`config.mk`:
```
export PLATFORM = ihp-sg13g2
export DESIGN_NAME = vga_timing_gen
export DESIGN_NICKNAME = d
export VERILOG_FILES = /design/src/rtl/vga_timing_gen.sv
export SDC_FILE = /design/constraint.sdc
export NUM_CORES = 1
export LEC_CHECK = 0
export BUFFER_PORTS_ARGS = -buffer_cell sg13g2_buf_2
export CAP_MARGIN = 20
export CORE_MARGIN = 22
export CORE_UTILIZATION = 45
export DETAILED_ROUTE_END_ITERATION = 6
export GPL_ROUTABILITY_DRIVEN = 0
export PLACE_DENSITY = 0.75
export SLEW_MARGIN = 20
export SYNTH_ARGS = -nofsm -noshare
export SYNTH_HDL_FRONTEND = slang
export SYNTH_SLANG_ARGS = --single-unit
```
`constraint.sdc`:
```
create_clock -name clk -period 2.1 [get_ports clk]
set_input_delay 0.42 -clock clk [delete_from_list [all_inputs] [get_ports clk]]
set_output_delay 0.42 -clock clk [all_outputs]
set_load 0.01 [all_outputs]
```
`src/rtl/vga_timing_gen.sv`:
```
// -----------------------------------------------------------------------------
// vga_timing_gen
//
// Parametrised raster timing generator. Free-running h/v counters feed a
// two-stage pipeline: stage 1 publishes the pixel coordinate being requested
// from the colour source, and stage 2 registers that source's answer together
// with sync and display enable, so colour, sync and de leave aligned.
// All state advances only on pix_ce, so the block can run from a fast clock
// behind a dot-clock divider.
//
// Line order (and frame order) is sync, back porch, visible, front porch;
// the counters are 0 at the first sync pixel / sync line.
//
// Optional feature: define VGA_TEST_PATTERN_EN to add a test_mode input that
// replaces the colour inputs with eight vertical colour bars.
//
// Ports:
//   clk, rst            clock, asynchronous active-high reset
//   pix_ce              pixel tick enable
//   test_mode           (VGA_TEST_PATTERN_EN only) select colour bars
//   red_in/green_in/
//   blue_in             colour for the current req_x/req_y
//   req_de, req_x,
//   req_y               stage-1 request (coordinate valid, column, row)
//   hsync, vsync, de    stage-2 sync and display enable
//   red/green/blue      stage-2 colour, zero outside the visible area
//   line_start          one-clk pulse when stage 2 loads h=0
//   frame_start         one-clk pulse when stage 2 loads h=0, v=0
// -----------------------------------------------------------------------------
module vga_timing_gen #(
  parameter int H_VISIBLE = 640,
  parameter int H_FRONT   = 16,
  parameter int H_SYNC    = 96,
  parameter int H_BACK    = 48,
  parameter int V_VISIBLE = 480,
  parameter int V_FRONT   = 10,
  parameter int V_SYNC    = 2,
  parameter int V_BACK    = 33,
  parameter bit HSYNC_POL = 1'b0,
  parameter bit VSYNC_POL = 1'b0,
  parameter int CNT_W     = 12,
  parameter int COLOR_W   = 8
) (
  input  logic               clk,
  input  logic               rst,
  input  logic               pix_ce,
`ifdef VGA_TEST_PATTERN_EN
  input  logic               test_mode,
`endif
  input  logic [COLOR_W-1:0] red_in,
  input  logic [COLOR_W-1:0] green_in,
  input  logic [COLOR_W-1:0] blue_in,
  output logic               req_de,
  output logic [CNT_W-1:0]   req_x,
  output logic [CNT_W-1:0]   req_y,
  output logic               hsync,
  output logic               vsync,
  output logic               de,
  output logic [COLOR_W-1:0] red,
  output logic [COLOR_W-1:0] green,
  output logic [COLOR_W-1:0] blue,
  output logic               line_start,
  output logic               frame_start
);

  localparam int H_TOTAL = H_SYNC + H_BACK + H_VISIBLE + H_FRONT;
  localparam int V_TOTAL = V_SYNC + V_BACK + V_VISIBLE + V_FRONT;

  localparam logic [CNT_W-1:0] H_LAST      = CNT_W'(H_TOTAL - 1);
  localparam logic [CNT_W-1:0] V_LAST      = CNT_W'(V_TOTAL - 1);
  localparam logic [CNT_W-1:0] H_SYNC_LEN  = CNT_W'(H_SYNC);
  localparam logic [CNT_W-1:0] V_SYNC_LEN  = CNT_W'(V_SYNC);
  localparam logic [CNT_W-1:0] H_ACT_START = CNT_W'(H_SYNC + H_BACK);
  localparam logic [CNT_W-1:0] V_ACT_START = CNT_W'(V_SYNC + V_BACK);
  localparam logic [CNT_W-1:0] H_ACT_END   = CNT_W'(H_SYNC + H_BACK + H_VISIBLE - 1);
  localparam logic [CNT_W-1:0] V_ACT_END   = CNT_W'(V_SYNC + V_BACK + V_VISIBLE - 1);

  // Elaboration-time sanity checks on the mode parameters.
  if (H_TOTAL >= (2 ** CNT_W) || V_TOTAL >= (2 ** CNT_W)) begin : g_bad_total
    $error("vga_timing_gen: H_TOTAL or V_TOTAL does not fit in CNT_W bits");
  end
  if (H_VISIBLE == 0 || H_FRONT == 0 || H_SYNC == 0 || H_BACK == 0 ||
      V_VISIBLE == 0 || V_FRONT == 0 || V_SYNC == 0 || V_BACK == 0) begin : g_bad_zero
    $error("vga_timing_gen: timing parameters must be non-zero");
  end

  logic [CNT_W-1:0] h_cnt, v_cnt;
  logic             h_vis, v_vis;
  logic             hsync_a, vsync_a, h0_s1, v0_s1;
  logic [COLOR_W-1:0] r_src, g_src, b_src;

  // Raster counters: h wraps after exactly H_TOTAL ticks, v steps on each h wrap.
  always_ff @(posedge clk or posedge rst) begin
    if (rst) begin
      h_cnt <= '0;
      v_cnt <= '0;
    end else if (pix_ce) begin
      if (h_cnt == H_LAST) begin
        h_cnt <= '0;
        if (v_cnt == V_LAST) v_cnt <= '0;
        else                 v_cnt <= v_cnt + CNT_W'(1);
      end else begin
        h_cnt <= h_cnt + CNT_W'(1);
      end
    end
  end

  assign h_vis = (h_cnt >= H_ACT_START) && (h_cnt <= H_ACT_END);
  assign v_vis = (v_cnt >= V_ACT_START) && (v_cnt <= V_ACT_END);

  // Stage 1: decode the counters into the coordinate request and raw sync flags.
  always_ff @(posedge clk or posedge rst) begin
    if (rst) begin
      req_de  <= 1'b0;
      req_x   <= '0;
      req_y   <= '0;
      hsync_a <= 1'b0;
      vsync_a <= 1'b0;
      h0_s1   <= 1'b0;
      v0_s1   <= 1'b0;
    end else if (pix_ce) begin
      req_de  <= h_vis && v_vis;
      req_x   <= h_vis ? (h_cnt - H_ACT_START) : '0;
      req_y   <= v_vis ? (v_cnt - V_ACT_START) : '0;
      hsync_a <= (h_cnt < H_SYNC_LEN);
      vsync_a <= (v_cnt < V_SYNC_LEN);
      h0_s1   <= (h_cnt == '0);
      v0_s1   <= (v_cnt == '0);
    end
  end

`ifdef VGA_TEST_PATTERN_EN
  localparam int BAR_W_I = (H_VISIBLE / 8 > 0) ? (H_VISIBLE / 8) : 1;
  localparam logic [CNT_W-1:0] BAR_LAST = CNT_W'(BAR_W_I - 1);

  logic [CNT_W-1:0] bar_px;
  logic [2:0]       bar_idx;

  // Bar tracker runs in step with req_x: restarts on the first visible pixel
  // and steps the bar index every BAR_W pixels, so no divider is needed.
  // The index saturates at the last bar when H_VISIBLE is not a multiple of 8.
  always_ff @(posedge clk or posedge rst) begin
    if (rst) begin
      bar_px  <= '0;
      bar_idx <= '0;
    end else if (pix_ce) begin
      if (h_cnt == H_ACT_START) begin
        bar_px  <= '0;
        bar_idx <= '0;
      end else if (h_vis) begin
        if (bar_px == BAR_LAST) begin
          bar_px <= '0;
          if (bar_idx != 3'd7) bar_idx <= bar_idx + 3'd1;
        end else begin
          bar_px <= bar_px + CNT_W'(1);
        end
      end
    end
  end

  // Bar order white, yellow, cyan, green, magenta, red, blue, black maps onto
  // the index bits: red = ~idx[1], green = ~idx[2], blue = ~idx[0].
  always_comb begin
    r_src = red_in;
    g_src = green_in;
    b_src = blue_in;
    if (test_mode) begin
      r_src = {COLOR_W{~bar_idx[1]}};
      g_src = {COLOR_W{~bar_idx[2]}};
      b_src = {COLOR_W{~bar_idx[0]}};
    end
  end
`else
  assign r_src = red_in;
  assign g_src = green_in;
  assign b_src = blue_in;
`endif

  // Stage 2: polarity-corrected sync, display enable and blanked colour.
  // The start pulses are evaluated every clk so they drop on non-tick clocks.
  always_ff @(posedge clk or posedge rst) begin
    if (rst) begin
      hsync       <= ~HSYNC_POL;
      vsync       <= ~VSYNC_POL;
      de          <= 1'b0;
      red         <= '0;
      green       <= '0;
      blue        <= '0;
      line_start  <= 1'b0;
      frame_start <= 1'b0;
    end else begin
      line_start  <= pix_ce && h0_s1;
      frame_start <= pix_ce && h0_s1 && v0_s1;
      if (pix_ce) begin
        hsync <= ~(hsync_a ^ HSYNC_POL);
        vsync <= ~(vsync_a ^ VSYNC_POL);
        de    <= req_de;
        red   <= req_de ? r_src : '0;
        green <= req_de ? g_src : '0;
        blue  <= req_de ? b_src : '0;
      end
    end
  end

endmodule
```
Yosys cells after proc, flatten, opt, wreduce, memory -nomap -nowiden
Index checks and enable logic that the tools add are counted.

Reductions and logical operators: 8. Shift operators: 0. Bitwise logic cells: 2. Mux-type cells: 7. Add/sub/neg operators: 4. $lt $le $gt $ge: 6. Eq/ne operators: 2. Div/mod/pow operators: 0. Multipliers: 0.

Operators with widths (count): $mux 12 (4); $add 12x1->12 const B (2); $eq 12x10->1 const B (2); $le 12x10->1 const B (2); $logic_not 12->1 (2); $mux 8 (3); $ge 12x6->1 const B (1); $ge 12x8->1 const B (1); $lt 12x2->1 const B (1); $lt 12x7->1 const B (1); $sub 12x6->12 const B (1); $sub 12x8->12 const B (1); $logic_and 1x1->1 (5); $not 1->1 (2); $reduce_and 2->1 (1).

Memory bits (writable): 0. Bits in latches: 0. Word-level logic and storage cells: 46. Output and inout bits: 54. Memories kept: 0. Input port bits: 27. Bits in registers: 82. Memory bits (read-only): 0.

Logic depth before layout (Yosys ltp)
Gate-level depths: netlist (run 1).

Depth after elaboration: 3. Mapped depth: 8. Mapped depth without buffers: 5.

Worst setup path before layout (run 1)
No wires, ideal clock.

Path type: in2reg. Start: in pix_ce. End: reg v_cnt[8]. Data arrival time: 1.303 ns. Data required time: 1.977 ns. Library setup time: 0.123 ns. Path slack: 0.674 ns. Cell stages on the path: 6. Path buffers: 1. Path through: buf_8 -> nand4_1 -> or4_1 -> nor2_2 -> nand3_1 -> xnor2_1.

Word-level cells in the longest chain between the ends: 1.

RTL lines: start, declared (RTL line 46) `input logic pix_ce,`; $reduce_and 2->1 (no source line); end signal, assigned (RTL line 101) `else v_cnt <= v_cnt + CNT_W'(1);`; end, declared (RTL line 87) `logic [CNT_W-1:0] h_cnt, v_cnt;`.

No other way between the ends. A chain may end at the register's enable or synchronous reset.

Worst setup path after layout (run 1)
Start: reg h_cnt[5]. End: reg req_x[7].

Word-level cells in the longest chain between the ends: 3.

RTL lines: start, declared (RTL line 87); start signal, assigned (RTL line 103) `h_cnt <= h_cnt + CNT_W'(1);`; $ge 12x8->1 / $le 12x10->1 (equally long branches) (RTL line 108) `assign h_vis = (h_cnt >= H_ACT_START) && (h_cnt <= H_ACT_END);`; $logic_and 1x1->1 (RTL line 108); $mux 12 (*) (RTL line 123) `req_x <= h_vis ? (h_cnt - H_ACT_START) : '0;`; end signal, assigned (RTL line 123); end, declared (RTL line 54) `output logic [CNT_W-1:0] req_x,`.

Every way passes the cells marked *; elsewhere a longest branch is shown, timed or not.

==> impl_metrics.ini, run 1 <==
[routing]
wl_per_cell_um = 25.1
drtAntennaViolNets = 0
dr.pass1.iters = 4
route.detailed.drc = 0
via_per_inst = 6.04
wirelength_mm = 11.4
initialDrtViolationCount = 132
vias = 2748

[yosys]
synth_area_um2 = 6260
synthCells = 345
yosysUniqueCellTypes = 30
yosysMostFrequentCell = dfrbpq_1
synth.area.top_cells = dfrbpq_1 60%, o21ai_1 5.4%, a22oi_1 4.9%, nand2_1 4.3%, xnor2_1 3.5%
yosys.area.top_type = dfrbpq_1
synth-main-ff-cell = dfrbpq_1
synth_top_area_share_pct = 60.3
syn_area_per_cell_um2 = 18.1
synth.top_cells.by_count = 77 x dfrbpq_1, 39 x inv_1, 37 x nand2_1, 37 x o21ai_1, 28 x a22oi_1
ys_seq_elements = 77
yosysWarnings = 1
synth_seq_area_share_pct = 60.3

[setup_path]
worstSetupEndpointType = flop
critPathArrivalTime_ns = 1.59
crit_fanout = 7
criticalPathCategory = reg -> reg
max_stage_delay_ns = 0.36
path_buf_inv = 0
crit_chain = nor3_1 > nand2b_1 > a221oi_1 > nand3_1 > o21ai_1
cpLargestDelayFamily = simple AND/OR/NAND/NOR gates
cp-start-kind = flop
critical_path.slowest_cell = a221oi_1
critPathRequiredTime_ns = 2.30

[clock_tree]
cts_tree = built
numCtsBuffers = 17
cts_sinks = 77
clk_latency_ns = 0.33
cts_setup_buffers = 0
clockRootBuffer = buf_4
clk_pin_slew_worst_paths_ns = 0.03
ctsResizeCount = 0
clockBufferDepth = 2
cts_max_level = 4
ctsHoldBuffers = 0

[cells_and_area]
final_cell_area_um2 = 7440
antenna_cells = 0
fillCellCount = 745
drive_gt1_share_pct = 21.1
final_cells = 455
multi_input_area_um2 = 2080
nNetsFinal = 481
ff_latch_area_um2 = 3770
postLayoutCoreUtil_pct = 54.0
area_delta_synth_final_pct = 18.8

[die]
io_pins = 81
taps = 0
start_util_pct = 45.4
die_h_um = 162
rows = 31
core_area_um2 = 13800
dieArea_um2 = 26200
die_x_um = 162

[place]
dpl_cell_area_um2 = 7030
dp_hpwl_mm = 9.04
portBuffers = 75
dp_cells = 435

[min_path]
worst_hold_path_type = reg -> reg

[grt]
grt_max_degree = 17
grt_pass1_wl_mm = 18.1
track_usage_pct = 6.01
grt_pass1_vias = 2847
antenna_found_initial = 0
overflow = 0

[sta]
drv_fanout = 1
fmax_mhz = 716
whs_ns = 0.265
period_minus_slack_ns = 1.40
setup_tns_ns = 0
setup_viol = 0
skew_ns = 0.00382
worst-slew-pin-transition_ns = 0.360
finalHoldViolations = 0
relSlewSlack_pct = 85.6
slew_viol_final = 0
rsz0062_at_grt = false
period_share_pct = 66.5

[flow_run]
maxCapViolations = 0

[pwr]
p_per_area_nw_per_um2 = 435
ir_drop_mv = 11.8
power.leakage_nw = 441

[status]
violations = fanout limit
status = finished, violations left
## path summary, 6_finish.rpt
path | slack [ns] | start | depth (start not counted) | endpoint
setup / recovery | 0.70 | h_cnt[5] | 5 | req_x[7]
hold / removal | 0.27 | v0_s1 | 1 | frame_start
setup reg to reg | 0.70 | h_cnt[5] | 5 | req_x[7]
hold reg to reg | 0.27 | v0_s1 | 1 | frame_start
max in group asynchronous | 1.20 | rst | 4 | req_x[4]
min in group asynchronous | 0.36 | rst | 2 | red[2]
## worst register-to-register path, stage by stage, from the launching register on
cell and delay (ns):
dfrbpq_1 0.24, nor3_1 0.29, nand2b_1 0.18, a221oi_1 0.36, nand3_1 0.16, o21ai_1 0.05
## cells by family after synthesis
logic type | synth area share [%]
buffers and inverters | 6.43
AOI/OAI and AO/OA | 11.7
and+or+nand+nor | 15.9
xor gates and xnor gates | 5.33
DFF | 60.3
muxes | 0.290
other | 0.116
## sequential cells by signal, summed over array words and instances, names as in the netlist
| register | cells |
|---|---|
| req_y | 9 |
| hsync_a | 1 |
| req_de | 1 |
| line_start | 1 |
| v_cnt | 12 |
| h_cnt | 12 |
| hsync | 1 |
| blue | 8 |
| frame_start | 1 |
| v0_s1 | 1 |
| req_x | 10 |
| vsync_a | 1 |
| red | 8 |
| green | 8 |
| de | 1 |
| h0_s1 | 1 |
| vsync | 1 |
## layout make-up
cell class                      count  share of cell area [%]
Inverter                           39                    2.85
Multi-Input combinational cell    205                    28.0
Clock buffer                       17                    5.27
Clock inverter                      3                   0.220
Tie cell                            5                   0.488
Timing Repair Buffer              109                    12.5
Sequential cell                    77                    50.7
## power breakdown
| group | internal [mW] | switching [mW] |
|---|---|---|
| Combinational | 0.0750 | 0.0947 |
| Clock | 0.577 | 0.356 |
| Sequential | 2.07 | 0.0645 |
## stage by stage
step           setup WS, ns  power, mW
2_1_floorplan         0.134       2.26
4_1_cts               0.693       3.26
3_5_place_dp          0.502       2.32
5_1_grt               0.540       3.34
6_report              0.703       3.24
3_3_place_gp          0.537       2.31
## cells in the final DEF, fill, tap and decap left out, types with 8 or more instances in the layout
master	instances
dfrbpq_1	77
buf_2	76
inv_1	42
nand2_1	37
o21ai_1	37
buf_1	33
a22oi_1	28
buf_8	16
xnor2_1	15
nor2_1	12
nand3_1	11
xor2_1	8
## metal layers
metal | track usage, % | wire, um
Metal2 | 14.4 | 5740
Metal3 | 10.0 | 5420
Metal4 | 0.140 | 241
Metal5 | 0 | 18
Note: power is estimated with default switching activity, not from simulation.
==> inputs of run 2 (changes only) <==
==> constraint.sdc (replaced) <==
create_clock -name clk -period 1.3 [get_ports clk]
set_input_delay 0.26 -clock clk [delete_from_list [all_inputs] [get_ports clk]]
set_output_delay 0.26 -clock clk [all_outputs]
set_load 0.01 [all_outputs]
==> impl_metrics.ini, run 2 (synthesis results as in run 1) <==
[status]
status = finished, violations left
violations = fanout limit

[clock_tree]
clockRootBuffer = buf_4
clk_pin_slew_worst_paths_ns = 0.03
cts_max_level = 4
ctsHoldBuffers = 0
clk_latency_ns = 0.33
cts_sinks = 77
numCtsBuffers = 17
clockBufferDepth = 2
cts_tree = built

[cells_and_area]
nNetsFinal = 499
final_common_cell = buf_2
area_delta_synth_final_pct = 22.6
top_regs = h_cnt: 12 flops, v_cnt: 12 flops, req_x: 10 flops
drive_gt1_share_pct = 24.1
final_cell_mix = 85 x buf_2, 77 x dfrbpq_1, 41 x inv_1, 37 x nand2_1, 37 x o21ai_1
final_cell_area_um2 = 7670
final_cells = 473
fillCellCount = 723
postLayoutCoreUtil_pct = 55.7
antenna_cells = 0

[sta]
slew_viol_final = 0
period_share_pct = 92.3
period_minus_slack_ns = 1.20
setup_tns_ns = 0
worst-slew-pin-transition_ns = 0.218
skew_ns = 0.00460
setup_viol = 0
fmax_mhz = 834
rsz0062_at_grt = false
finalHoldViolations = 0
layout_setup_ws_ns = 0.101
drv_fanout = 1
relSlewSlack_pct = 91.3

[routing]
wl_per_cell_um = 25.3
route.detailed.drc = 0
drtAntennaViolNets = 0
via_per_inst = 6.05
initialDrtViolationCount = 186
wirelength_mm = 12.0
dr.pass1.iters = 4
vias = 2864

[setup_path]
cp-start-kind = flop
critPathRequiredTime_ns = 1.50
cp_common_cell = or3_1
critical_path.slowest_cell = dfrbpq_1
criticalPathCategory = reg -> reg
r2r_slack_ns = 0.10
reg2regPathDepth = 6
endpoint = req_y[5]
worstSetupEndpointType = flop
max_stage_delay_ns = 0.23
crit_fanout = 8
critPathArrivalTime_ns = 1.40
cp-startpoint = v_cnt[3]
reg2reg_to = req_y[5]
crit_chain = or2_1 > or3_1 > or3_1 > and3_1 > buf_2 > o21ai_1
rr_startpoint = v_cnt[3]

[flow_run]
maxCapViolations = 0

[die]
die_h_um = 162
start_util_pct = 45.4
io_pins = 81
core_area_um2 = 13800
rows = 31
dieArea_um2 = 26200
die_x_um = 162
taps = 0

[place]
dp_cells = 452
dpl_worst_slack_ns = 0.0363
dpl_cell_area_um2 = 7250
dp_hpwl_mm = 9.39
portBuffers = 75

[pwr]
ir_drop_mv = 7.96
p_per_area_nw_per_um2 = 694
power.leakage_nw = 431

[grt]
overflow = 0
antenna_found_initial = 0
grt_pass1_vias = 2860
track_usage_pct = 6.23
grt_max_degree = 17
grt_pass1_wl_mm = 18.5

[min_path]
whs_path_depth = 3
worst_hold_path_type = in -> reg
## run 2: changes by cell type in the layout (fill, tap and decap cells not counted), moves of 2 or more
| cell | previous run | this run |
|---|---|---|
| buf_8 | 16 | 20 |
| buf_4 | 1 | 3 |
| buf_1 | 33 | 36 |
| buf_2 | 76 | 85 |
## run 2: cell type report
cell class              count  area, um2  share of cell area [%]
flip-flops and latches     77       3770                    49.1
multi-input cells         205       2090                    27.2
repair buffers            127       1160                    15.1
clock buffers              17        392                    5.11
inverters                  39        214                    2.79
tie cells                   5       36.3                   0.473
clock inverters             3       16.3                   0.213
## run 2: worst min-delay path by stage
stage                           start           to  slack [ns]
final                     green_in[3]     green[3]        0.11
after CTS                   red_in[1]       red[1]        0.09
after floorplan                 v0_s1  frame_start        0.25
after global placement          v0_s1  frame_start        0.27
after detailed placement        v0_s1  frame_start        0.28
after global routing      green_in[3]     green[3]        0.08
## run 2: per-stage QoR
step / hold slack (ns) / total power [mW]
CTS: 0.0919 / 5.34
detailed placement: 0.281 / 3.81
global placement: 0.274 / 3.80
finish: 0.105 / 5.33
global route: 0.0756 / 5.49
floorplan: 0.255 / 3.65
## run 2: metal layers
metal / up-vias / track usage [%] / wire [um]
Metal1: 1475 / - / -
Metal2: 1341 / 15.6 / 6200
Metal3: 48 / 9.97 / 5590
Metal4: 0 / 0 / 186
Metal5: - / 0 / 0
## run 2: worst max-delay path: cells and delay by family, from the launching register on
family	cells	cell delay [ns]
buffers and inverters	1	0.13
and+or+nand+nor	4	0.59
DFF	1	0.23
AOI/OAI and AO/OA	1	0.11
## run 2: repair_timing
item | CTS | global route
setup buffers | 0 | 1
resized for setup | 0 | 2
setup endpoints to repair | 0 | 7
## run 2: where the power goes
group | internal, mW | switching (mW)
Sequential | 3.34 | 0.0631
Clock | 0.933 | 0.598
Combinational | 0.170 | 0.218
Total | 4.45 | 0.878
==> inputs of run 3 (changes only) <==
--- a/config.mk
+++ b/config.mk
@@ -11,8 +11,9 @@
 export CORE_UTILIZATION = 45
 export DETAILED_ROUTE_END_ITERATION = 6
 export GPL_ROUTABILITY_DRIVEN = 0
-export PLACE_DENSITY = 0.75
+export PLACE_DENSITY_LB_ADDON = 0.2
 export SLEW_MARGIN = 20
 export SYNTH_ARGS = -nofsm -noshare
 export SYNTH_HDL_FRONTEND = slang
 export SYNTH_SLANG_ARGS = --single-unit
+export TNS_END_PERCENT = 50
==> constraint.sdc (replaced) <==
create_clock -name clk -period 1.2 [get_ports clk]
set_input_delay 0.24 -clock clk [delete_from_list [all_inputs] [get_ports clk]]
set_output_delay 0.24 -clock clk [all_outputs]
set_load 0.01 [all_outputs]
==> impl_metrics.ini, run 3 (synthesis results as in run 1) <==
[die]
taps = 0
rows = 31
start_util_pct = 45.4
die_x_um = 162
io_pins = 81
dieArea_um2 = 26200
die_h_um = 162
core_area_um2 = 13800

[grt]
overflow = 0
grt_pass1_wl_mm = 18.9
grt_max_degree = 17
grt_pass1_vias = 2991
antenna_found_initial = 0
track_usage_pct = 6.35

[setup_path]
cp-start-kind = flop
worstSetupEndpointType = flop
r2r_slack_ns = -0.01
path_buf_inv = 1
crit_chain = or4_1 > or4_1 > buf_1 > nor4_1 > a21o_1
max_stage_delay_ns = 0.27
critPathArrivalTime_ns = 1.42
critPathRequiredTime_ns = 1.41
cp_common_cell = or4_1
critical_path.slowest_cell = or4_1
criticalPathCategory = reg -> reg
crit_fanout = 4
cpLargestDelayFamily = simple AND/OR/NAND/NOR gates

[cells_and_area]
antenna_cells = 0
final_cell_mix = 86 x buf_2, 74 x dfrbpq_1, 59 x buf_1, 41 x inv_1
final_common_cell = buf_2
final_cell_area_um2 = 7820
nNetsFinal = 522
postLayoutCoreUtil_pct = 56.8
area_delta_synth_final_pct = 24.9
drive_gt1_share_pct = 23.4
top_regs = h_cnt: 12 flops, v_cnt: 12 flops, req_x: 10 flops

[clock_tree]
cts_tree = built
clockBufferDepth = 2
numCtsBuffers = 17
cts_sinks = 77
cts_max_level = 4
clockRootBuffer = buf_4
clk_latency_ns = 0.33
ctsHoldBuffers = 0
clk_pin_slew_worst_paths_ns = 0.03

[sta]
finalHoldViolations = 0
layout_setup_ws_ns = -0.00968
fmax_mhz = 827
drv_fanout = 1
worst-slew-pin-transition_ns = 0.235
period_share_pct = 101
setup_tns_ns = -0.00968
skew_ns = 0.00688
relSlewSlack_pct = 90.6
slew_viol_final = 0
period_minus_slack_ns = 1.21
rsz0062_at_grt = true
whs_ns = 0.0811
setup_viol = 1

[pwr]
power.total_mw = 5.78
p_int_mw = 4.83
power_frac_comb_pct = 7.6
sw_frac_of_total_pct = 16.5
p_per_area_nw_per_um2 = 739
switchingPower_mw = 0.956
ir_drop_mv = 16.9
pwr-share-clk_pct = 28.7
seqPwrFrac_pct = 63.6
power.leakage_nw = 416

[min_path]
worst_hold_path_type = in -> reg

[routing]
via_per_inst = 5.73
wl_per_cell_um = 24.5
drtAntennaViolNets = 0
initialDrtViolationCount = 131
route.detailed.drc = 0
vias = 2841
wirelength_mm = 12.1
dr.pass1.iters = 4

[status]
status = finished, violations left
violations = fanout limit, setup timing

[flow_run]
maxCapViolations = 0

[place]
dpl_cell_area_um2 = 7360
dp_hpwl_mm = 9.69
portBuffers = 75
==> run 3: power by group through the flow <==
stage                     clock network [mW]  logic [mW]  registers [mW]
after detailed placement                   0       0.438            3.71
after CTS                               1.71       0.444            3.68
final                                   1.66       0.441            3.68
after floorplan                            0       0.212            3.74
after global placement                     0       0.425            3.71
after global routing                    1.79       0.495            3.69
==> run 3: worst reg2reg max path: cells and delay by family (launching register included) <==
kind / cells / stage delay (ns)
AND/OR/NAND/NOR: 3 / 0.69
flip-flops: 1 / 0.20
AO/OA/AOI/OAI: 1 / 0.11
buffers and inverters: 1 / 0.10
==> run 3: layer usage <==
| layer | vias to the layer above | track usage, % | wire, um |
|---|---|---|---|
| Metal2 | 1285 | 15.6 | 6390 |
| Metal5 | - | 0 | 12 |
| Metal3 | 31 | 10.4 | 5660 |
| Metal1 | 1523 | - | - |
| Metal4 | 2 | 0 | 72 |
==> run 3: repair_timing <==
| action | in CTS | in global routing |
|---|---|---|
| endpoints found under the setup margin | 4 | 9 |
| resized for setup | 1 | 4 |
| setup buffers | 0 | 6 |
| pin swaps | 0 | 6 |
| endpoints found under the hold margin | 0 | 0 |
==> run 3: stage by stage <==
step / setup slack [ns] / instances
after floorplan: -0.0460 / 349
after global placement: 0.0261 / 469
after detailed placement: -0.0153 / 470
after CTS: 0.0433 / 490
after global routing: -0.0390 / 496
final: -0.00968 / 496
==> run 3: layout make-up <==
type	count	area, um2
clock buffer	17	392
clock inverter	3	16.3
fill	749	5960
inverter	39	214
multi-input combinational	205	2090
sequential	77	3780
tie	5	36.3
timing repair buffer	150	1300
==> run 3: final timing paths <==
check,endpoint,cells after the start,from
worst max-delay path,v_cnt[9],5,h_cnt[5]
worst min-delay path,red[1],3,red_in[1]
worst max register to register,v_cnt[9],5,h_cnt[5]
worst min register to register,h0_s1,2,h0_s1
max in group asynchronous,green[7],5,rst
min in group asynchronous,req_de,2,rst
